$ cat src/rtl/mem_arbiter.sv
// Two-requester round-robin arbiter and access sequencer for a single-port
// synchronous RAM with 1-cycle read latency.
module mem_arbiter #(
    parameter int AW = 4,
    parameter int DW = 8
) (
    input  logic          clk,
    input  logic          rst,
    input  logic          req0,
    input  logic          req1,
    input  logic          we0,
    input  logic          we1,
    input  logic [AW-1:0] addr0,
    input  logic [AW-1:0] addr1,
    input  logic [DW-1:0] wdata0,
    input  logic [DW-1:0] wdata1,
    output logic          ack0,
    output logic          ack1,
    output logic [DW-1:0] rdata,
    output logic          busy,
    output logic          mem_en,
    output logic          mem_we,
    output logic [AW-1:0] mem_addr,
    output logic [DW-1:0] mem_wdata,
    input  logic [DW-1:0] mem_rdata
);
    // state | meaning
    // IDLE  | sampling requests; ack of the previous access is visible here
    // ACC   | RAM enabled with the captured address/data
    // RESP  | read data arriving from RAM; ack issued on exit
    typedef enum logic [1:0] {
        IDLE = 2'b00,
        ACC  = 2'b01,
        RESP = 2'b10
    } state_t;

    state_t state;
    logic   gnt;
    logic   last;
    logic   rd;
    logic   win;

    // On a tie the requester that was not served last wins.
    always_comb begin
        if (req0 && req1) win = ~last;
        else              win = req1;
    end

    assign busy = (state != IDLE);

    always_ff @(posedge clk or negedge rst) begin
        if (!rst) begin
            state     <= IDLE;
            last      <= 1'b1;
            gnt       <= 1'b0;
            rd        <= 1'b0;
            ack0      <= 1'b0;
            ack1      <= 1'b0;
            rdata     <= '0;
            mem_en    <= 1'b0;
            mem_we    <= 1'b0;
            mem_addr  <= '0;
            mem_wdata <= '0;
        end else begin
            ack0 <= 1'b0;
            ack1 <= 1'b0;
            case (state)
                IDLE: begin
                    if (req0 || req1) begin
                        gnt       <= win;
                        last      <= win;
                        rd        <= win ? ~we1 : ~we0;
                        mem_en    <= 1'b1;
                        mem_we    <= win ? we1 : we0;
                        mem_addr  <= win ? addr1 : addr0;
                        mem_wdata <= win ? wdata1 : wdata0;
                        state     <= ACC;
                    end else begin
                        mem_en <= 1'b0;
                        mem_we <= 1'b0;
                    end
                end
                ACC: begin
                    mem_en <= 1'b0;
                    mem_we <= 1'b0;
                    state  <= RESP;
                end
                RESP: begin
                    if (rd) rdata <= mem_rdata;
                    if (gnt) ack1 <= 1'b1;
                    else     ack0 <= 1'b1;
                    state <= IDLE;
                end
                default: begin
                    mem_en <= 1'b0;
                    mem_we <= 1'b0;
                    state  <= IDLE;
                end
            endcase
        end
    end
endmodule

$ cat config.mk
export PLATFORM = asap7
export DESIGN_NAME = mem_arbiter
export DESIGN_NICKNAME = d
export VERILOG_FILES = /design/src/rtl/mem_arbiter.sv
export SDC_FILE = /design/constraint.sdc
export NUM_CORES = 1
export LEC_CHECK = 0
export ABC_CLOCK_PERIOD_IN_PS = 310
export BUFFER_PORTS_ARGS = -buffer_cell BUFx3_ASAP7_75t_R
export CORE_UTILIZATION = 41
export CORNER = TC
export CTS_BUF_LIST = BUFx16f_ASAP7_75t_R
export DETAILED_ROUTE_END_ITERATION = 16
export MAX_ROUTING_LAYER = M5
export PLACE_DENSITY = 0.69
export SKIP_LAST_GASP = 1
export SYNTH_ARGS = -nofsm -noshare
export SYNTH_HDL_FRONTEND = slang
export SYNTH_SLANG_ARGS = --single-unit
$ cat constraint.sdc
# times in ps, capacitances in fF
create_clock -name clk -period 310 [get_ports clk]
set_clock_uncertainty 15 [all_clocks]
set_input_delay 46.5 -clock clk [delete_from_list [all_inputs] [get_ports clk]]
set_output_delay 46.5 -clock clk [all_outputs]
set_load 10 [all_outputs]
==> metrics, run 1 <==
Critical Path Slowest Stage Cell DFFASRHQNx1; Fillers 255; FF/Latch Area 11.0 um2; Worst Setup Slack, final 48.3 ps; # rows 25; vias per std cell 5.54; cts repair resizes 0; area grow syn2layout 46.0%; Worst-path clk slew 9 ps; startpoint types flip-flop; hold slack -0.667 ps; switching power 374 uW; failing checks hold timing; via count 1535; sw frac 0.441; max_slew headroom 0.580; Top Ports 63; critical-path cell list AND2x4 -> INVx1 -> BUFx3; Yosys reg bits 29; WP data required 249 ps; die height 9.03 um; worst slew pin tran 134 ps; Placer Congestion 0.561; maximum clock frequency 3820 MHz; area leader, netlist DFFASRHQNx1; Leak Pwr 0.0212 uW; Final Hold Fails 2; Final #Nets 264; WL final 428 um; WS Path Type reg -> out; internal power 475 uW; CP Capture Type output port; core area 47.0 um2; share of the synthesized area in the top cell type 0.543; cell count after synthesis 134; Routed Antenna Nets 0; CP max stage delay 74 ps; cell area power density 28700 nW/um2; post-CTS setup buffers 0; final instance area 29.6 um2; M4 wire len 33 um; Root Buffer BUFx16f; multi-input logic area 7.26 um2; WL M3 204 um; share of cells above drive strength 1 0.480; WP buf/inv 2; pin count of the biggest net entering global routing 30; Hold Path Class in -> async; H-Tree Level Count 2; Core Util, Final 0.629; Synthesis Warnings 1; final setup vio count 0; first-pass GRT wire length 715 um; CTS buffer count 5; routed len/inst 1.55 um; Clock power frac 0.191; Post-Place Worst Slack 55.6 ps; outcome finished with violations; CTS tree built; fin crit share 0.844; Die Footprint 81.5 um2; total global-route track usage 0.0939; top cells by area, synth DFFASRHQNx1 54%, OA22x2 8.6%, AND2x2 6.0%, INVx1 6.0%, AO21x1 5.6%; Comb power frac 0.543; Ant. Diodes 0; clock buffer depth 2; uppermost layer routed M5; min Tclk post-route 262 ps; Seq/Total Area, Yosys 0.543; DRT Pass-1 Iters 2; Max-Cap Viols 0; DR iter-0 viols 7; CP delay by family, top flip-flops; Mapped Area 20.3 um2; total power 849 uW; post-place instance area 27.8 um2; syn_area_per_cell 0.151 um2; Slew Viols, Final 0; die width 9.03 um; Worst-Skew Late Latency 39 ps; hpwl dp 338 um; starting density of the core 0.431; RSZ-0062 raised after global routing no; input/output buffers 62; number of global-route vias before repair 1627; setup_tns 0 ps; # clock sinks 29; crit path DAT 200 ps; critical path fanouts, max 5; DRT M2 WL 145 um; Peak VDD IR 0.00576 V; number of distinct library cells after synthesis 21; Reg power frac 0.266; drc violations 0; global route overflow 0; hold buffer count at CTS 0
[power by group through the flow]
stage / sequential (uW) / clock (uW) / combinational, uW
after floorplan: 223 / 0 / 369
after global placement: 227 / 0 / 458
after detailed placement: 228 / 0 / 464
after CTS: 226 / 162 / 465
after global routing: 229 / 167 / 478
final: 226 / 162 / 462
[kinds of logic (layout without fill, tap and decap cells)]
| family | count (synthesis) | count (layout) | share of synthesized area |
|---|---|---|---|
| buf+inv | 35 | 100 | 0.0965 |
| simple gates | 27 | 27 | 0.120 |
| flops | 29 | 29 | 0.543 |
| other cells | 1 | 29 | 0.00216 |
| compound gates | 42 | 42 | 0.239 |
[state kept, by name, indices dropped and copies added (netlist names)]
signal,count
mem_wdata,8
state,2
mem_we,1
mem_en,1
gnt,1
rdata,8
rd,1
mem_addr,4
last,1
ack0,1
ack1,1
[metrics by stage]
| step | instances | hold slack, ps |
|---|---|---|
| after floorplan | 162 | 4.83 |
| after global placement | 269 | 42.1 |
| after detailed placement | 269 | 42.9 |
| after CTS | 277 | 3.05 |
| after global routing | 277 | 0.408 |
| final | 277 | -0.667 |
[routing by layer]
metal | vias up | GRT usage
M1 | 582 | -
M2 | 789 | 0.143
M3 | 110 | 0.140
M4 | 54 | 0.0250
M5 | 0 | 0.0474
M6 | 0 | -
M7 | - | -
[worst reg2reg max path: cells and delay by family (launching register included)]
family | cells | stage delay, ps
flops | 1 | 72
compound gates | 1 | 26
buf+inv | 1 | 17
simple gates | 2 | 107
[layout by cell type, fill, tap and decap left out, types with 2 or more instances in the layout]
cell type	instances
AND2x2	14
AO21x1	13
BUFx16f	5
BUFx3	63
DFFASRHQNx1	29
INVx1	29
INVx2	2
NAND2x1	9
OA21x2	9
OA22x2	12
OAI21x1	3
OAI22x1	3
TIEHIx1	29
[cell usage after synthesis]
| cell | count |
|---|---|
| AND2x2 | 14 |
| AND2x4 | 1 |
| AND3x1 | 1 |
| AO21x1 | 13 |
| AO21x2 | 1 |
| AO33x2 | 1 |
| BUFx2 | 2 |
| BUFx3 | 1 |
| BUFx4f | 1 |
| BUFx6f | 2 |
| DFFASRHQNx1 | 29 |
| INVx1 | 28 |
| INVx4 | 1 |
| NAND2x1 | 9 |
| NOR2x1 | 1 |
| OA21x2 | 9 |
| OA22x2 | 12 |
| OAI21x1 | 3 |
| OAI22x1 | 3 |
| OR3x1 | 1 |
| TIEHIx1 | 1 |
[final cells by class]
class                           count  area share
Clock buffer                        5      0.0542
Clock inverter                      3     0.00542
Inverter                           29      0.0444
Multi-Input combinational cell     69       0.246
Sequential cell                    29       0.372
Tap cell                           50      0.0493
Tie cell                           29      0.0429
Timing Repair Buffer               63       0.186
[path summary, 6_finish.rpt]
check,start,end,slack (ps),cells after the start
worst max-delay path,state[0]$_DFFE_PN0P_,busy,48,3
worst min-delay path,rst,mem_addr[0]$_DFFE_PN0P_,-0.7,1
worst max register to register,state[0]$_DFFE_PN0P_,rdata[6]$_DFFE_PN0P_,54,4
worst min register to register,mem_en$_DFFE_PN0N_,mem_en$_DFFE_PN0N_,42,1
max in group asynchronous,rst,last$_DFFE_PN1P_,233,1
min in group clk,mem_rdata[1],rdata[1]$_DFFE_PN0P_,16,2
(Power assumes the default switching activity.)
==> inputs of run 2 (changes only) <==
--- a/config.mk
+++ b/config.mk
@@ -5,14 +5,14 @@
 export SDC_FILE = /design/constraint.sdc
 export NUM_CORES = 1
 export LEC_CHECK = 0
-export ABC_CLOCK_PERIOD_IN_PS = 310
+export ABC_CLOCK_PERIOD_IN_PS = 230
 export BUFFER_PORTS_ARGS = -buffer_cell BUFx3_ASAP7_75t_R
 export CORE_UTILIZATION = 41
 export CORNER = TC
 export CTS_BUF_LIST = BUFx16f_ASAP7_75t_R
 export DETAILED_ROUTE_END_ITERATION = 16
 export MAX_ROUTING_LAYER = M5
-export PLACE_DENSITY = 0.69
+export PLACE_DENSITY = 0.72
 export SKIP_LAST_GASP = 1
 export SYNTH_ARGS = -nofsm -noshare
 export SYNTH_HDL_FRONTEND = slang
==> constraint.sdc (replaced) <==
# times in ps, capacitances in fF
create_clock -name clk -period 230 [get_ports clk]
set_clock_uncertainty 15 [all_clocks]
set_input_delay 34.5 -clock clk [delete_from_list [all_inputs] [get_ports clk]]
set_output_delay 34.5 -clock clk [all_outputs]
set_load 10 [all_outputs]
==> run 2 against run 1 <==
Compared with the run above:
- the run now ends clean
- hold slack improved by 1.7 ps
- core utilization rose by 2.4 points
- combinational power rose by 43%
- critical path depth rose by 3
- wire length fell by 3.5%
- register-to-register slack got worse by 48 ps
- clock power rose by 36%
- sequential share of layout area fell by 1.4 points
- die area did not move
- total power rose by 39%
- cell count rose by 4.0%
- non-clock buffer count rose by 11
- critical endpoint is now rdata[2]$_DFFE_PN0P_
- highest routed layer unchanged
==> metrics, run 2 (synthesis gave the netlist of run 1 again) <==
Peak VDD IR 0.00795 V; Ant. Diodes 0; die height 9.03 um; number of global-route vias before repair 1596; startpoint types flip-flop; share of cells above drive strength 1 0.508; Clock power frac 0.187; CTS buffer count 5; starting density of the core 0.431; Hold Path Class in -> async; Worst-path clk slew 9 ps; vias per std cell 5.30; H-Tree Level Count 2; r2r setup slk 6 ps; CP Capture Type flip-flop; maximum clock frequency 4460 MHz; Comb power frac 0.560; WL final 413 um; die width 9.03 um; total power 1180 uW; worst slew pin tran 98.5 ps; WP data required 236 ps; outcome complete, no violations; Top Ports 63; DR iter-0 viols 38; final setup vio count 0; worst setup path startpoint state[0]$_DFFE_PN0P_; reg2reg start state[0]$_DFFE_PN0P_; DRT Pass-1 Iters 4; commonest cells after routing, fill and taps aside 70 x BUFx3, 29 x DFFASRHQNx1, 29 x TIEHIx1; RSZ-0062 raised after global routing no; via count 1526; drc violations 0; routed len/inst 1.43 um; Core Util, Final 0.653; commonest non-fill, non-tap cell in the layout BUFx3; total global-route track usage 0.0908; Leak Pwr 0.0229 uW; Routed Antenna Nets 0; # rows 25; Reg power frac 0.253; RR Endpoint rdata[2]$_DFFE_PN0P_; core area 47.0 um2; CTS tree built; global route overflow 0; Root Buffer BUFx16f; critical path fanouts, max 16; Worst-Skew Late Latency 39 ps; clock buffer depth 2; Fillers 282; internal power 671 uW; switching power 511 uW; Die Footprint 81.5 um2; area grow syn2layout 51.7%; Max-Cap Viols 0; Worst Setup Slack, final 6.00 ps; FF-to-FF path depth 6; Slew Viols, Final 0; crit path DAT 230 ps; input/output buffers 62; Final #Nets 275; Final Hold Fails 0; cell area power density 38500 nW/um2; WS Path Type reg -> reg; hpwl dp 317 um; setup_tns 0 ps; min Tclk post-route 224 ps; Post-Place Worst Slack 9.33 ps; first-pass GRT wire length 695 um; Top Registers mem_wdata: 8 flops, rdata: 8 flops, mem_addr: 4 flops; crit path to rdata[2]$_DFFE_PN0P_; max_slew headroom 0.692; # clock sinks 29; Placer Congestion 0.539; pin count of the biggest net entering global routing 30; sw frac 0.432; fin crit share 0.974
[run 2: cell count changes in the layout (fill, tap and decap cells not counted)]
cell,delta
BUFx2,+1
BUFx3,+7
BUFx6f,+3
INVx1,-1
INVx3,+1
[run 2: how the worst min path moves through the flow]
stage	to
final	mem_wdata[3]$_DFFE_PN0P_
after global routing	rdata[4]$_DFFE_PN0P_
after CTS	rdata[7]$_DFFE_PN0P_
after detailed placement	mem_wdata[3]$_DFFE_PN0P_
after global placement	mem_wdata[3]$_DFFE_PN0P_
after floorplan	last$_DFFE_PN1P_
[run 2: stage by stage]
| step | instance area, um2 | hold slack [ps] | std cells |
|---|---|---|---|
| after CTS | 30.7 | 3.79 | 288 |
| after floorplan | 21.5 | -7.17 | 162 |
| after global routing | 30.7 | 3.10 | 288 |
| after detailed placement | 28.6 | 33.9 | 277 |
| after global placement | 28.6 | 33.2 | 277 |
| final | 30.7 | 1.05 | 288 |
[run 2: layout make-up]
class,count,area [um2],share of cell area
tap,50,1.46,0.0475
clock inverter,3,0.175,0.00570
clock buffer,5,1.60,0.0522
tie,29,1.27,0.0413
sequential,29,11.0,0.358
timing repair buffer,74,6.63,0.216
inverter,29,1.33,0.0432
multi-input combinational,69,7.26,0.236
[run 2: critical path, cell delays in order, from the launching register on]
cell and delay, ps:
DFFASRHQNx1 60, BUFx3 23, INVx1 9, OR3x1 30, BUFx6f 26, NAND2x1 15
OA21x2 24
[run 2: power groups by stage]
stage               Clock [uW]  Combinational (uW)  Sequential [uW]
global route               229                 682              304
global placement             0                 647              303
finish                     221                 662              299
floorplan                    0                 499              301
detailed placement           0                 648              304
CTS                        223                 666              300
[run 2: timing repair]
action / CTS / global route
setup buffers: 2 / 0
hold endpoints to repair: 28 / 0
endpoints found under the setup margin: 1 / 0
hold buffers: 1 / 0
resized for setup: 3 / 0
[run 2: per-layer routing]
metal	vias to the layer above	share of wire	GRT usage	routed length (um)
M1	604	-	-	-
M2	789	0.35	0.139	144
M3	84	0.49	0.138	203
M4	49	0.073	0.0313	30
M5	0	0.082	0.0333	34
M6	0	0	-	0
M7	-	0	-	0
==> inputs of run 3 (changes only) <==
--- a/config.mk
+++ b/config.mk
@@ -9,8 +9,8 @@
 export BUFFER_PORTS_ARGS = -buffer_cell BUFx3_ASAP7_75t_R
 export CORE_UTILIZATION = 41
 export CORNER = TC
-export CTS_BUF_LIST = BUFx16f_ASAP7_75t_R
 export DETAILED_ROUTE_END_ITERATION = 16
+export GPL_TIMING_DRIVEN = 0
 export MAX_ROUTING_LAYER = M5
 export PLACE_DENSITY = 0.72
 export SKIP_LAST_GASP = 1
==> run 3 against run 2 <==
Compared with the run above:
- the flow now finishes with violations (setup timing)
- sequential share of layout area is 1.3 points lower
- count of clock-buffer cells in the layout is 2 higher
- register-to-register slack worse by 9 ps
- core utilization is 2.5 points higher
- sequential cell count stayed put
- non-clock buffer count is 20 higher
- critical path depth stayed put
- total power is 6.6% lower
- hold slack better by 4.7 ps
- largest power group unchanged
==> metrics, run 3 (synthesis gave the netlist of run 1 again) <==
Worst-Skew Late Latency 49 ps; Slew Viols, Final 0; number of global-route vias before repair 1733; max_slew headroom 0.618; Core Util, Final 0.678; share of cells above drive strength 1 0.572; Final Hold Fails 0; critical path fanouts, max 7; DRT Pass-1 Iters 3; Die Footprint 81.5 um2; starting density of the core 0.431; via count 1653; Worst-path clk slew 25 ps; Max-Cap Viols 0; failing checks setup timing; final setup vio count 7; die height 9.03 um; die width 9.03 um; Ant. Diodes 0; hpwl dp 318 um; outcome finished with violations; WS Path Type reg -> reg; Peak VDD IR 0.00622 V; Worst Setup Slack, final -3.02 ps; drc violations 0; clock buffer depth 2; CP Capture Type flip-flop; Routed Antenna Nets 0; Top Registers mem_wdata: 8 flops, rdata: 8 flops, mem_addr: 4 flops; Top Ports 63; routed len/inst 1.40 um; H-Tree Level Count 2; total global-route track usage 0.0934; CTS buffer count 5; DR iter-0 viols 6; hold slack 5.77 ps; pin count of the biggest net entering global routing 29; # clock sinks 29; WP data required 247 ps; area grow syn2layout 57.4%; vias per std cell 5.38; Leak Pwr 0.0245 uW; worst slew pin tran 122 ps; RSZ-0062 raised after global routing yes; final instance area 31.9 um2; commonest cells after routing, fill and taps aside 71 x BUFx3, 29 x DFFASRHQNx1, 29 x TIEHIx1; crit path DAT 250 ps; Final #Nets 295; fin crit share 1.01; cell area power density 34600 nW/um2; startpoint types flip-flop; Placer Congestion 0.548; core area 47.0 um2; post-place instance area 28.4 um2; total power 1100 uW; input/output buffers 62; Hold Path Class in -> reg; commonest non-fill, non-tap cell in the layout BUFx3; global route overflow 0; Root Buffer BUFx2; WL final 429 um; CTS tree built; min Tclk post-route 233 ps; first-pass GRT wire length 713 um; maximum clock frequency 4290 MHz; # rows 25
==> run 3: critical path: stages, from the launching register on <==
cell         delay (ps)
DFFASRHQNx1          68
BUFx3                26
OR3x1                32
BUFx6f               22
BUFx12f              19
NAND2x2               9
OA21x2               23
==> run 3: cell type report <==
type / instances / area, um2
Buffer: 6 / 0.860
Tie cell: 29 / 1.27
Timing Repair Buffer: 88 / 7.77
Multi-Input combinational cell: 69 / 7.55
Clock buffer: 7 / 0.612
Inverter: 29 / 1.37
Sequential cell: 29 / 11.0
Fill cell: 265 / 15.1
Tap cell: 50 / 1.46
==> run 3: final timing paths <==
path	startpoint	end	slack, ps	depth (start not counted)
worst min-delay path	mem_rdata[3]	rdata[3]$_DFFE_PN0P_	6	3
worst min register to register	mem_en$_DFFE_PN0N_	mem_en$_DFFE_PN0N_	40	1
max in group asynchronous	rst	rdata[3]$_DFFE_PN0P_	120	5
worst max-delay path	state[1]$_DFFE_PN0P_	rdata[6]$_DFFE_PN0P_	-3	6
min in group asynchronous	rst	last$_DFFE_PN1P_	16	5
worst max register to register	state[1]$_DFFE_PN0P_	rdata[6]$_DFFE_PN0P_	-3	6
==> run 3: per-layer routing <==
layer	GRT usage	vias to the layer above	routed length, um
M7	-	-	0
M2	0.135	856	142
M3	0.143	104	207
M6	-	0	0
M4	0.0318	50	37
M1	-	643	-
M5	0.0431	0	41
==> run 3: power breakdown <==
| part | internal (uW) | switching, uW | total, uW |
|---|---|---|---|
| Sequential | 258 | 42.5 | 301 |
| Combinational | 296 | 420 | 716 |
| Clock | 40.7 | 47.2 | 87.9 |
==> run 3: what timing repair did <==
action                     CTS  global route
setup endpoints to repair   14            14
resized for setup            9             6
hold buffers                15             0
setup buffers                8             3
gates cloned                 0             0
pin swaps                    1             2
hold endpoints to repair    38             0
==> run 3: per-stage QoR <==
stage / setup TNS (ps) / setup WS, ps / std cells
floorplan: 0 / 0.778 / 162
CTS: -8.23 / -4.41 / 304
global placement: -76.6 / -12.4 / 274
detailed placement: -72.8 / -11.6 / 274
global route: -54.3 / -7.73 / 307
finish: -11.3 / -3.02 / 307
